--- src/rtl/fsm_dispatcher.sv ---
// ============================================================================
// fsm_dispatcher : queues job IDs, launches them one at a time into fsm,
//                  and reports completion or timeout for each job.
// Revision       : 1.0
// ============================================================================
`default_nettype none

module fsm_dispatcher #(
  parameter int ID_W    = 4,
  parameter int DEPTH   = 4,
  parameter int TIMEOUT = 16
) (
  input  logic                     clk,
  input  logic                     rst,
  input  logic                     req_valid,
  input  logic [ID_W-1:0]          req_id,
  output logic                     req_ready,
  output logic                     start,
  input  logic                     done,
  output logic                     cmp_valid,
  output logic [ID_W-1:0]          cmp_id,
  output logic                     cmp_timeout,
  input  logic                     cmp_ready,
  output logic                     busy,
  output logic [$clog2(DEPTH):0]   count
);

  localparam int PTR_W = $clog2(DEPTH);
  localparam int CNT_W = PTR_W + 1;
  localparam int TMR_W = $clog2(TIMEOUT);
  localparam logic [CNT_W-1:0] CNT_FULL = CNT_W'(DEPTH);
  localparam logic [TMR_W-1:0] TMR_LAST = TMR_W'(TIMEOUT - 1);

  typedef enum logic [1:0] {
    S_IDLE   = 2'd0,
    S_LAUNCH = 2'd1,
    S_WAIT   = 2'd2,
    S_REPORT = 2'd3
  } state_t;

  state_t            state;
  state_t            state_next;
  logic [ID_W-1:0]   mem [DEPTH];
  logic [PTR_W-1:0]  wr_ptr;
  logic [PTR_W-1:0]  rd_ptr;
  logic [ID_W-1:0]   cur_id;
  logic [TMR_W-1:0]  timer;
  logic              push;
  logic              pop;
  logic              rep_load;
  logic              rep_timeout;

  // No full-bypass: a full FIFO refuses even when a pop happens this cycle.
  assign req_ready = !rst && (count < CNT_FULL);
  assign push      = req_valid && req_ready;
  assign busy      = (state != S_IDLE);

  always_comb begin
    state_next  = state;
    pop         = 1'b0;
    rep_load    = 1'b0;
    rep_timeout = 1'b0;
    case (state)
      S_IDLE: begin
        if (count != '0) begin
          pop        = 1'b1;
          state_next = S_LAUNCH;
        end
      end
      S_LAUNCH: state_next = S_WAIT;
      S_WAIT: begin
        // done takes priority over a timeout expiring in the same cycle
        if (done) begin
          rep_load   = 1'b1;
          state_next = S_REPORT;
        end else if (timer == TMR_LAST) begin
          rep_load    = 1'b1;
          rep_timeout = 1'b1;
          state_next  = S_REPORT;
        end
      end
      S_REPORT: begin
        if (cmp_ready) state_next = S_IDLE;
      end
      default: state_next = S_IDLE;
    endcase
  end

  always_ff @(posedge clk) begin
    if (rst) state <= S_IDLE;
    else     state <= state_next;
  end

  always_ff @(posedge clk) begin
    if (push) mem[wr_ptr] <= req_id;
  end

  always_ff @(posedge clk) begin
    if (rst) begin
      wr_ptr      <= '0;
      rd_ptr      <= '0;
      count       <= '0;
      cur_id      <= '0;
      timer       <= '0;
      start       <= 1'b0;
      cmp_valid   <= 1'b0;
      cmp_id      <= '0;
      cmp_timeout <= 1'b0;
    end else begin
      if (push) wr_ptr <= wr_ptr + 1'b1;
      if (pop) begin
        rd_ptr <= rd_ptr + 1'b1;
        cur_id <= mem[rd_ptr];
      end
      case ({push, pop})
        2'b10:   count <= count + 1'b1;
        2'b01:   count <= count - 1'b1;
        default: count <= count;
      endcase
      // start is high exactly while the FSM sits in LAUNCH
      start <= pop;
      if (state == S_LAUNCH)    timer <= '0;
      else if (state == S_WAIT) timer <= timer + 1'b1;
      if (rep_load) begin
        cmp_valid   <= 1'b1;
        cmp_id      <= cur_id;
        cmp_timeout <= rep_timeout;
      end else if (cmp_valid && cmp_ready) begin
        cmp_valid <= 1'b0;
      end
    end
  end

endmodule

`default_nettype wire

--- config.mk ---
export PLATFORM = ihp-sg13g2
export DESIGN_NAME = fsm_dispatcher
export DESIGN_NICKNAME = d
export VERILOG_FILES = /design/src/rtl/fsm_dispatcher.sv
export SDC_FILE = /design/constraint.sdc
export NUM_CORES = 1
export LEC_CHECK = 0
export BUFFER_PORTS_ARGS = -buffer_cell sg13g2_buf_2
export CAP_MARGIN = 10
export CORE_MARGIN = 24
export CORE_UTILIZATION = 44
export CTS_CLUSTER_DIAMETER = 30
export CTS_CLUSTER_SIZE = 6
export DETAILED_ROUTE_END_ITERATION = 8
export PLACE_DENSITY_LB_ADDON = 0.15
export SLEW_MARGIN = 20
export SYNTH_ARGS = -nofsm -noshare
export SYNTH_HDL_FRONTEND = slang
export SYNTH_SLANG_ARGS = --single-unit
export TNS_END_PERCENT = 50
--- constraint.sdc ---
create_clock -name clk -period 0.9 [get_ports clk]
set_input_delay 0.135 -clock clk [delete_from_list [all_inputs] [get_ports clk]]
set_output_delay 0.135 -clock clk [all_outputs]
set_load 0.01 [all_outputs]
==> summary.json, run 1 <==
{
  "finish": {
    "fin_nets": 269,
    "antenna_cells": 0,
    "ff_latch_area_um2": 1970,
    "syn_to_final_growth_pct": 26.9,
    "fillerInstances": 377,
    "drive_gt1_share_pct": 23.4,
    "instances_no_fill": 265,
    "final_area_um2": 4410,
    "multiInputGateArea_um2": 1440
  },
  "sta": {
    "hold_viol_final": 0,
    "worst-slew-pin-transition_ns": 0.201,
    "slew_headroom_pct": 92.0,
    "shortest_clock_period_the_worst_path_allows_after_layout_ns": 0.924,
    "setup_viol": 11,
    "timing.clock.skew_ns": 0.00678,
    "period_share_pct": 103,
    "rsz_0062_raised_after_global_routing": "true",
    "max_fanout_violation_count": 0,
    "setup_ws_post_layout_ns": -0.0236,
    "max_freq_ghz": 1.08,
    "finalMaxSlewViolations": 0
  },
  "floorplanning": {
    "starting_density_pct": 47.1,
    "core.rowCount": 22,
    "core_area_um2": 7380,
    "io_pins": 21,
    "dieHeight_um": 137,
    "fp.dieW_um": 137,
    "tap-cell-count": 0,
    "fp.dieArea_um2": 18700
  },
  "logic_synthesis": {
    "synth-main-ff-cell": "sg13g2_dfrbpq_1",
    "synth_commonest_cells": "40 x sg13g2_dfrbpq_1, 20 x sg13g2_mux2_1, 13 x sg13g2_nand2_1",
    "yosysTopAreaCellShare_pct": 56.4,
    "avgSynthCellArea_um2": 20.8,
    "synth_seq_cells": 40,
    "synthesis.instances": 167,
    "synth.yosys.warnings": 1,
    "synth_area_um2": 3470,
    "synthMostInstantiatedCell": "sg13g2_dfrbpq_1",
    "post_synth_num_cell_types": 31,
    "synth_area_leader_cell": "sg13g2_dfrbpq_1",
    "synth_sequential_area_ratio_pct": 56.4,
    "netlist_top_cells_area": "sg13g2_dfrbpq_1 56%, sg13g2_mux2_1 10%, sg13g2_mux4_1 4.4%"
  },
  "clock_tree": {
    "cts.root.buffer_cell": "sg13g2_buf_4",
    "post_cts_hold_buffer_count": 0,
    "tritoncts_clock_tree": "done",
    "cts_made_buffers": 9,
    "cts.clk_slew.worst_paths_ns": 0.05,
    "clock_sinks": 40,
    "clk-insertion-delay-late_ns": 0.23,
    "cts_max_level": 3,
    "deepest_clock_path_buffer_count": 2
  },
  "setup_path": {
    "worst_path_largest_cell_delay_ns": 0.20,
    "critical_path.reg2reg.startpoint": "count[2]$_SDFFE_PP0P_",
    "cp-start-kind": "register",
    "worst_path_required_ns": 1.01,
    "timing.setup.critical_path_class": "register to register",
    "cpMaxStageDelayCell": "sg13g2_dfrbpq_2",
    "cp_num_buf_inv": 1,
    "endpoint_kind": "register",
    "critical_path.startpoint": "count[2]$_SDFFE_PP0P_",
    "critPathMaxFanout": 5,
    "reg2reg_slack_ns": -0.02,
    "arrival_ns": 1.03,
    "dominant_delay_contributor_by_cell_family_on_the_critical_path": "simple AND/OR/NAND/NOR gates",
    "critical_path.cell_chain": "nand2b_2, nor4_2, buf_8, mux2_1"
  },
  "detailed_routing": {
    "drt_pre_antenna_iters": 4,
    "wl_metal3_mm": 2.27,
    "wl_per_cell_um": 22.2,
    "via_density_per_instance": 5.41,
    "drc": 0,
    "first_iter_violations": 62,
    "routed_wl_mm": 5.89,
    "detail-route-antenna-nets": 0,
    "wl_metal4_um": 139,
    "routedLengthmetal2_mm": 3.49,
    "routed-via-count": 1433
  },
  "place": {
    "dpl-instance-area_um2": 4140,
    "globalplace.congestion": 0.471,
    "place.detailed.instances": 245,
    "numPortBuffers": 20,
    "placement.setup.worst_slack_ns": -0.0818,
    "post_detailed_placement_half_perimeter_wirelength_mm": 4.57
  },
  "pwr": {
    "cellLeakagePower_nw": 211,
    "worst_ir_drop_vdd_v": 0.00849,
    "power_density_nw_per_um2": 1160
  },
  "run_status": {
    "run_status": "complete, but fails checks",
    "violations": "setup timing"
  },
  "job": {
    "drv.max_cap_violation_count": 0
  },
  "global_route": {
    "grt_util_all_layers_pct": 4.46,
    "grt-ovfl-total": 0,
    "number_of_global_route_vias_before_repair": 1485,
    "initial_antenna_violation_count": 0,
    "grt_start_max_net_pins": 9,
    "first_pass_grt_wire_length_mm": 9.42
  },
  "hold_path": {
    "min_from": "req_id[2]",
    "min-delay-path-class": "primary input to register"
  }
}
[logic make-up after synthesis]
logic type | Yosys count | share of synthesized area [%]
buf+inv | 12 | 2.77
mux | 24 | 14.8
simple gates | 60 | 16.8
other cells | 1 | 0.209
flops | 40 | 56.4
xor+xnor | 6 | 2.51
compound gates | 24 | 6.53
[per-stage QoR]
step	total power [mW]	util, %	setup TNS (ns)	hold WS [ns]
final	5.13	59.7	-0.104	0.117
after global placement	4.17	56.0	-0.171	0.273
after CTS	5.11	59.0	-0.119	0.111
after global routing	5.37	59.7	-1.18	0.105
after floorplan	3.88	-	-0.114	0.264
after detailed placement	4.23	56.0	-0.428	0.294
[layer usage]
metal | track usage, % | share of wire [%] | vias to the layer above
Metal5 | 0 | 0 | -
Metal4 | 0.0237 | 2.4 | 0
Metal3 | 6.14 | 38 | 30
Metal2 | 12.4 | 59 | 631
Metal1 | - | - | 772
[power by group]
| group | internal [mW] | switching [mW] |
|---|---|---|
| sequential | 2.95 | 0.146 |
| clock | 0.454 | 0.419 |
| combinational | 0.612 | 0.545 |
[state kept, by name (all words and copies together), names as in the netlist]
register and flops:
start 1, cmp_valid 1, rd_ptr 2, cmp_timeout 1, count 3, wr_ptr 2, mem 16, cur_id 4
timer 4, state 2, cmp_id 4
[timing repair]
action,in CTS,in global routing
pin swaps,4,2
setup endpoints to repair,19,34
gates resized for setup,1,13
setup buffers,4,1
[cells in the final DEF (no fill, tap or decap)]
master	Yosys	layout
sg13g2_tiehi	1	40
sg13g2_or4_1	1	1
sg13g2_a221oi_1	1	1
sg13g2_nor4_2	3	4
sg13g2_dfrbpq_2	0	6
sg13g2_xor2_1	1	1
sg13g2_mux4_1	4	4
sg13g2_buf_1	6	24
sg13g2_nor2_2	1	2
sg13g2_a22oi_1	2	2
sg13g2_nor3_1	5	4
sg13g2_nor2b_2	1	3
sg13g2_nor2_1	10	9
sg13g2_nand3b_1	1	1
sg13g2_and2_1	2	2
sg13g2_dfrbpq_1	40	34
sg13g2_inv_2	1	1
sg13g2_buf_8	1	4
sg13g2_nand3_1	4	4
sg13g2_o21ai_1	10	10
sg13g2_xnor2_1	5	5
sg13g2_mux2_1	20	20
sg13g2_and3_1	2	2
sg13g2_nor3_2	0	1
sg13g2_and4_2	1	1
sg13g2_buf_4	0	12
sg13g2_buf_2	0	26
sg13g2_a21oi_1	11	11
sg13g2_nand2b_2	2	2
sg13g2_nand2b_1	2	2
sg13g2_inv_1	4	4
sg13g2_or2_1	1	1
sg13g2_nor2b_1	10	8
sg13g2_nand2_1	13	13
[final timing paths]
check,end,cells past startpoint
max,mem[1][3]$_DFFE_PP_,4
min,mem[1][2]$_DFFE_PP_,2
max reg2reg,mem[1][3]$_DFFE_PP_,4
min reg2reg,cmp_timeout$_SDFFE_PP0P_,2
[cell type report]
type                            instances  area share (%)
Sequential cell                        40            44.7
Multi-Input combinational cell        114            32.7
Timing Repair Buffer                   50            11.3
Tie cell                               40            6.58
Clock buffer                           16            4.12
Inverter                                5           0.658
(Power assumes the default switching activity.)
==> run 2, diff against run 1 <==
--- a/config.mk
+++ b/config.mk
@@ -7,6 +7,7 @@
 export LEC_CHECK = 0
 export BUFFER_PORTS_ARGS = -buffer_cell sg13g2_buf_2
 export CAP_MARGIN = 10
+export CORE_ASPECT_RATIO = 2
 export CORE_MARGIN = 24
 export CORE_UTILIZATION = 44
 export CTS_CLUSTER_DIAMETER = 30
==> constraint.sdc (replaced) <==
create_clock -name clk -period 1.1 [get_ports clk]
set_input_delay 0.165 -clock clk [delete_from_list [all_inputs] [get_ports clk]]
set_output_delay 0.165 -clock clk [all_outputs]
set_load 0.01 [all_outputs]
==> summary.json, run 2 (synthesis gave the netlist of run 1 again) <==
{
  "run_status": {
    "run_status": "finished clean"
  },
  "sta": {
    "rsz_0062_raised_after_global_routing": "false",
    "timing.setup.tns": {"value": 0, "unit": "ns", "change": "+0.104 ns"},
    "shortest_clock_period_the_worst_path_allows_after_layout": {"value": 1.01, "unit": "ns", "change": "+0.0892 ns"},
    "max_fanout_violation_count": {"value": 0, "change": "unchanged"},
    "finalHoldWorstSlack": {"value": 0.146, "unit": "ns", "change": "+0.0284 ns"},
    "max_freq": {"value": 0.987, "unit": "GHz", "change": "-8.8%"},
    "worst-slew-pin-transition": {"value": 0.255, "unit": "ns", "change": "+0.0540 ns"},
    "slew_headroom": {"value": 89.8, "unit": "%", "change": "-2.2 points"},
    "timing.clock.skew": {"value": 0.00629, "unit": "ns", "change": "-0.000484 ns"},
    "hold_viol_final": {"value": 0, "change": "unchanged"},
    "setup_viol": {"value": 0, "change": "-11"},
    "period_share": {"value": 92.1, "unit": "%", "change": "-11 points"},
    "finalMaxSlewViolations": {"value": 0, "change": "unchanged"}
  },
  "detailed_routing": {
    "detail-route-antenna-nets": {"value": 0, "change": "unchanged"},
    "routed_wl": {"value": 5.54, "unit": "mm", "change": "-5.9%"},
    "first_iter_violations": {"value": 96, "change": "+55%"},
    "via_density_per_instance": {"value": 5.48, "change": "+1.4%"},
    "drc": {"value": 0, "change": "unchanged"},
    "drt_pre_antenna_iters": {"value": 4, "change": "unchanged"},
    "wl_per_cell": {"value": 23.1, "unit": "um", "change": "+3.9%"},
    "routed-via-count": {"value": 1316, "change": "-8.2%"}
  },
  "floorplanning": {
    "fp.dieArea": {"value": 19200, "unit": "um^2", "change": "+2.8%"},
    "tap-cell-count": {"value": 0, "change": "unchanged"},
    "core.rowCount": {"value": 32, "change": "+45%"},
    "core_area": {"value": 7550, "unit": "um^2", "change": "+2.2%"},
    "starting_density": {"value": 46.0, "unit": "%", "change": "-1.0 points"},
    "fp.dieW": {"value": 111, "unit": "um", "change": "-19%"},
    "dieHeight": {"value": 174, "unit": "um", "change": "+27%"},
    "io_pins": {"value": 21, "change": "unchanged"}
  },
  "pwr": {
    "sequentialPowerShare": {"value": 64.9, "unit": "%", "change": "+4.5 points"},
    "cellLeakagePower": {"value": 229, "unit": "nW", "change": "+8.4%"},
    "share_comb_of_total_power": {"value": 19.9, "unit": "%", "change": "-2.7 points"},
    "switchingPower": {"value": 0.834, "unit": "mW", "change": "-25%"},
    "power_density": {"value": 967, "unit": "nW/um^2", "change": "-17%"},
    "cell_internal_pwr": {"value": 3.13, "unit": "mW", "change": "-22%"},
    "worst_ir_drop_vdd": {"value": 0.00817, "unit": "V", "change": "-3.8%"},
    "clock_power_share": {"value": 15.2, "unit": "%", "change": "-1.8 points"},
    "power.switching_fraction": {"value": 21.1, "unit": "%", "change": "-0.57 points"}
  },
  "finish": {
    "final_cell_mix": "40 x sg13g2_dfrbpq_1, 40 x sg13g2_tiehi, 24 x sg13g2_buf_2, 20 x sg13g2_mux2_1, 13 x sg13g2_nand2_1",
    "largest_register_ffs": {"value": 16, "change": "unchanged"},
    "largest_register": "mem",
    "syn_to_final_growth_pct": 17.9,
    "antenna_cells": {"value": 0, "change": "unchanged"},
    "fillerInstances": {"value": 438, "change": "+16%"},
    "fin_nets": {"value": 251, "change": "-6.7%"},
    "instances_no_fill": {"value": 240, "change": "-9.4%"},
    "drive_gt1_share": {"value": 17.5, "unit": "%", "change": "-5.9 points"}
  },
  "setup_path": {
    "endpoint_kind": "register",
    "cp-start-kind": "register",
    "critPathMaxFanout": {"value": 8, "change": "+3"},
    "worst_path_required": {"value": 1.20, "unit": "ns", "change": "+0.19 ns"},
    "arrival": {"value": 1.12, "unit": "ns", "change": "+0.09 ns"},
    "timing.setup.critical_path_class": "register to register"
  },
  "place": {
    "globalplace.congestion": {"value": 0.486, "change": "+3.3%"},
    "post_detailed_placement_half_perimeter_wirelength": {"value": 4.51, "unit": "mm", "change": "-1.4%"},
    "place.detailed.instances": {"value": 231, "change": "-5.7%"},
    "numPortBuffers": {"value": 20, "change": "unchanged"}
  },
  "job": {
    "drv.max_cap_violation_count": {"value": 0, "change": "unchanged"}
  },
  "hold_path": {
    "min-delay-path-class": "primary input to register"
  },
  "global_route": {
    "number_of_global_route_vias_before_repair": {"value": 1387, "change": "-6.6%"},
    "grt_start_max_net_pins": {"value": 9, "change": "unchanged"},
    "first_pass_grt_wire_length": {"value": 9.04, "unit": "mm", "change": "-4.0%"},
    "grt-ovfl-total": {"value": 0, "change": "unchanged"},
    "grt_util_all_layers": {"value": 4.46, "unit": "%", "change": "+0.0048 points"},
    "initial_antenna_violation_count": {"value": 0, "change": "unchanged"}
  },
  "clock_tree": {
    "cts_max_level": {"value": 3, "change": "unchanged"},
    "tritoncts_clock_tree": "done",
    "cts.root.buffer_cell": "sg13g2_buf_4",
    "clk-insertion-delay-late": {"value": 0.22, "unit": "ns", "change": "about the same"},
    "deepest_clock_path_buffer_count": {"value": 2, "change": "unchanged"},
    "cts_made_buffers": {"value": 9, "change": "unchanged"},
    "cts.clk_slew.worst_paths": {"value": 0.04, "unit": "ns", "change": "about the same"},
    "clock_sinks": {"value": 40, "change": "unchanged"}
  }
}
-- run 2: cell types whose count changed in the layout (fill, tap and decap cells not counted), moves of 2 or more --
cell | before | now
sg13g2_buf_8 | 4 | 0
sg13g2_buf_1 | 24 | 8
sg13g2_dfrbpq_1 | 34 | 40
sg13g2_nor2b_1 | 8 | 10
sg13g2_buf_2 | 26 | 24
sg13g2_dfrbpq_2 | 6 | 0
sg13g2_buf_4 | 12 | 9
sg13g2_nor2b_2 | 3 | 1
-- run 2: layout make-up --
class                      instances  area, um^2  area share [%]
sequential                        40        1960            47.8
multi-input combinational        114        1410            34.5
tie                               40         290            7.09
timing repair buffer              32         276            6.73
clock buffer                       9         131            3.19
inverter                           5        29.0           0.709
-- run 2: routing by layer --
layer	wire (um)	track usage, %	vias to the layer above
Metal3	1820	5.50	25
Metal5	0	0	-
Metal4	174	0.243	0
Metal2	3550	13.0	559
Metal1	-	-	732
-- run 2: power groups by stage --
stage | clock, mW | combinational, mW | sequential (mW)
floorplan | 0 | 0.622 | 2.55
global placement | 0 | 0.764 | 2.59
detailed placement | 0 | 0.789 | 2.60
CTS | 0.627 | 0.793 | 2.57
global route | 0.683 | 0.874 | 2.60
finish | 0.602 | 0.789 | 2.57
-- run 2: worst paths after layout --
kind              depth (start not counted)  slack (ns)                        to                     start
setup / recovery                          4        0.09       mem[2][0]$_DFFE_PP_     count[2]$_SDFFE_PP0P_
setup reg to reg                          4        0.09       mem[2][0]$_DFFE_PP_     count[2]$_SDFFE_PP0P_
hold reg to reg                           2        0.29  cmp_timeout$_SDFFE_PP0P_  cmp_timeout$_SDFFE_PP0P_
hold / removal                            2        0.15    rd_ptr[1]$_SDFFE_PP0P_                       rst
-- run 2: worst max-delay path, stage by stage (launching register included) --
cell and delay (ns):
sg13g2_dfrbpq_1 0.25, sg13g2_nand2b_2 0.20, sg13g2_nor4_2 0.10, sg13g2_buf_1 0.16, sg13g2_mux2_1 0.19
-- run 2: what timing repair did --
item | in CTS | in global routing
setup endpoints to repair | 0 | 7
setup buffers | 0 | 0
hold buffers | 0 | 0
resized for setup | 0 | 4
-- run 2: metrics by stage --
step / power [mW] / cell area (um^2) / utilization (%) / worst slack [ns]
final: 3.96 / 4100 / 54.3 / 0.0872
after global routing: 4.16 / 4100 / 54.3 / 0.00803
after CTS: 3.99 / 4090 / 54.2 / 0.0364
after detailed placement: 3.39 / 3960 / 52.5 / 0.0619
after global placement: 3.35 / 3960 / 52.5 / 0.0860
after floorplan: 3.17 / 3760 / - / 0.159
==> run 3, diff against run 2 <==
--- a/config.mk
+++ b/config.mk
@@ -7,7 +7,6 @@
 export LEC_CHECK = 0
 export BUFFER_PORTS_ARGS = -buffer_cell sg13g2_buf_2
 export CAP_MARGIN = 10
-export CORE_ASPECT_RATIO = 2
 export CORE_MARGIN = 24
 export CORE_UTILIZATION = 44
 export CTS_CLUSTER_DIAMETER = 30
==> summary.json, run 3 (synthesis gave the netlist of run 1 again) <==
{
  "run_status": {
    "run_status": "finished clean"
  },
  "sta": {
    "timing.setup.tns": {"value": 0, "unit": "ns", "change": "unchanged"},
    "finalHoldWorstSlack": {"value": 0.160, "unit": "ns", "change": "+0.0145 ns"},
    "timing.clock.skew": {"value": 0.00276, "unit": "ns", "change": "-0.00353 ns"},
    "hold_viol_final": {"value": 0, "change": "unchanged"},
    "finalMaxSlewViolations": {"value": 0, "change": "unchanged"},
    "shortest_clock_period_the_worst_path_allows_after_layout": {"value": 1.02, "unit": "ns", "change": "+0.0103 ns"},
    "worst-slew-pin-transition": {"value": 0.291, "unit": "ns", "change": "+0.0361 ns"},
    "period_share": {"value": 93.0, "unit": "%", "change": "+0.94 points"},
    "max_freq": {"value": 0.977, "unit": "GHz", "change": "-1.0%"},
    "setup_viol": {"value": 0, "change": "unchanged"},
    "max_fanout_violation_count": {"value": 0, "change": "unchanged"},
    "rsz_0062_raised_after_global_routing": "false",
    "slew_headroom": {"value": 88.4, "unit": "%", "change": "-1.4 points"}
  },
  "setup_path": {
    "critical_path.startpoint": "count[2]$_SDFFE_PP0P_",
    "timing.setup.critical_path_class": "register to register",
    "r2r.worst_path.cells": {"value": 3, "change": "-1"},
    "worst_path_required": {"value": 1.20, "unit": "ns", "change": "about the same"},
    "r2r-end": "mem[0][3]$_DFFE_PP_",
    "arrival": {"value": 1.13, "unit": "ns", "change": "about the same"},
    "critPathMaxFanout": {"value": 8, "change": "unchanged"},
    "critical_path.reg2reg.startpoint": "count[2]$_SDFFE_PP0P_",
    "endpoint_kind": "register",
    "cp-start-kind": "register",
    "reg2reg_slack": {"value": 0.08, "unit": "ns", "change": "about the same"},
    "endpoint": "mem[0][3]$_DFFE_PP_"
  },
  "finish": {
    "fillerInstances": {"value": 407, "change": "-7.1%"},
    "largest_register": "mem",
    "drive_gt1_share": {"value": 16.4, "unit": "%", "change": "-1.1 points"},
    "syn_to_final_growth_pct": 17.3,
    "ff_latch_area": {"value": 1960, "unit": "um^2", "change": "unchanged"},
    "antenna_cells": {"value": 0, "change": "unchanged"},
    "fin_nets": {"value": 249, "change": "-0.80%"},
    "final_cell_mix": "40 x sg13g2_dfrbpq_1, 40 x sg13g2_tiehi, 21 x sg13g2_buf_2, 20 x sg13g2_mux2_1, 13 x sg13g2_nand2_1",
    "multiInputGateArea": {"value": 1410, "unit": "um^2", "change": "unchanged"},
    "instances_no_fill": {"value": 238, "change": "-0.83%"},
    "post-route-util": {"value": 55.2, "unit": "%", "change": "+0.93 points"},
    "largest_register_ffs": {"value": 16, "change": "unchanged"}
  },
  "place": {
    "place.detailed.instances": {"value": 228, "change": "-1.3%"},
    "post_detailed_placement_half_perimeter_wirelength": {"value": 4.13, "unit": "mm", "change": "-8.5%"},
    "globalplace.congestion": {"value": 0.465, "change": "-4.4%"},
    "numPortBuffers": {"value": 20, "change": "unchanged"}
  },
  "pwr": {
    "cellLeakagePower": {"value": 225, "unit": "nW", "change": "-1.9%"},
    "finalPower": {"value": 3.95, "unit": "mW", "change": "-0.26%"},
    "power_density": {"value": 969, "unit": "nW/um^2", "change": "+0.23%"},
    "worst_ir_drop_vdd": {"value": 0.00708, "unit": "V", "change": "-13%"}
  },
  "floorplanning": {
    "fp.dieArea": {"value": 18700, "unit": "um^2", "change": "-2.7%"},
    "fp.dieW": {"value": 137, "unit": "um", "change": "+23%"},
    "core.rowCount": {"value": 22, "change": "-31%"},
    "io_pins": {"value": 21, "change": "unchanged"},
    "tap-cell-count": {"value": 0, "change": "unchanged"},
    "starting_density": {"value": 47.1, "unit": "%", "change": "+1.0 points"},
    "dieHeight": {"value": 137, "unit": "um", "change": "-21%"},
    "core_area": {"value": 7380, "unit": "um^2", "change": "-2.2%"}
  },
  "clock_tree": {
    "cts_max_level": {"value": 3, "change": "unchanged"},
    "clk-insertion-delay-late": {"value": 0.22, "unit": "ns", "change": "about the same"},
    "cts.clk_slew.worst_paths": {"value": 0.04, "unit": "ns", "change": "about the same"},
    "post_cts_resize_count": {"value": 0, "change": "unchanged"},
    "post_cts_hold_buffer_count": {"value": 0, "change": "unchanged"},
    "cts_made_buffers": {"value": 9, "change": "unchanged"},
    "postCtsSetupBuffers": {"value": 0, "change": "unchanged"},
    "deepest_clock_path_buffer_count": {"value": 2, "change": "unchanged"},
    "tritoncts_clock_tree": "done",
    "clock_sinks": {"value": 40, "change": "unchanged"},
    "cts.root.buffer_cell": "sg13g2_buf_4"
  },
  "job": {
    "drv.max_cap_violation_count": {"value": 0, "change": "unchanged"}
  },
  "global_route": {
    "grt_util_all_layers": {"value": 4.02, "unit": "%", "change": "-0.45 points"},
    "grt-ovfl-total": {"value": 0, "change": "unchanged"},
    "first_pass_grt_wire_length": {"value": 8.52, "unit": "mm", "change": "-5.7%"},
    "number_of_global_route_vias_before_repair": {"value": 1350, "change": "-2.7%"},
    "grt.busiest_layer": "Metal2",
    "grt_start_max_net_pins": {"value": 9, "change": "unchanged"},
    "globalRoutemetal4Util": {"value": 0, "unit": "%", "change": "-0.24 points"},
    "global_route.usage.metal2": {"value": 10.0, "unit": "%", "change": "-3.0 points"},
    "grt_util_metal3": {"value": 6.44, "unit": "%", "change": "+0.94 points"},
    "initial_antenna_violation_count": {"value": 0, "change": "unchanged"}
  },
  "detailed_routing": {
    "routed-via-count": {"value": 1285, "change": "-2.4%"},
    "drt_pre_antenna_iters": {"value": 4, "change": "unchanged"},
    "detail-route-antenna-nets": {"value": 0, "change": "unchanged"},
    "first_iter_violations": {"value": 79, "change": "-18%"},
    "routed_wl": {"value": 5.25, "unit": "mm", "change": "-5.3%"},
    "drc": {"value": 0, "change": "unchanged"},
    "via_density_per_instance": {"value": 5.40, "change": "-1.5%"},
    "wl_per_cell": {"value": 22.1, "unit": "um", "change": "-4.5%"}
  },
  "hold_path": {
    "min_from": "req_id[2]",
    "min-delay-path-class": "primary input to register"
  }
}
## run 3: cell count changes in the layout (fill, tap and decap cells not counted), sizes merged
cell	change
buf	-2
## run 3: worst min path at each step
stage / to / slack [ns] / depth (start not counted)
2_1_floorplan: cur_id[0]$_SDFFE_PP0P_ / 0.28 / 2
3_3_place_gp: cmp_timeout$_SDFFE_PP0P_ / 0.27 / 2
3_5_place_dp: cmp_timeout$_SDFFE_PP0P_ / 0.27 / 2
4_1_cts: cmp_timeout$_SDFFE_PP0P_ / 0.15 / 3
5_1_grt: cmp_timeout$_SDFFE_PP0P_ / 0.14 / 3
6_report: mem[0][2]$_DFFE_PP_ / 0.16 / 2
## run 3: routing by layer
layer	up-vias	wire [um]
Metal1	724	-
Metal2	551	2870
Metal3	10	2310
Metal4	0	63
Metal5	-	0
## run 3: area by class of cell
type,instances,area share [%]
sequential,40,48.1
clock buffer,9,3.20
tie,40,7.12
multi-input combinational,114,34.6
inverter,5,0.712
timing repair buffer,30,6.28
## run 3: stage by stage
stage / instance area, um^2 / setup slack (ns)
after global routing: 4080 / 0.0219
after global placement: 3940 / 0.0652
final: 4080 / 0.0769
after CTS: 4070 / 0.0370
after floorplan: 3760 / 0.159
after detailed placement: 3940 / 0.0474
## run 3: critical path, cell delays in order, from the launching register on
cell,delay (ns)
sg13g2_dfrbpq_1,0.24
sg13g2_nand2b_2,0.19
sg13g2_nor4_2,0.26
sg13g2_mux2_1,0.22
## run 3: power breakdown
group | internal (mW) | total [mW] | switching (mW)
Combinational | 0.413 | 0.774 | 0.361
Clock | 0.299 | 0.602 | 0.302
Sequential | 2.41 | 2.57 | 0.166
Total | 3.12 | 3.95 | 0.829
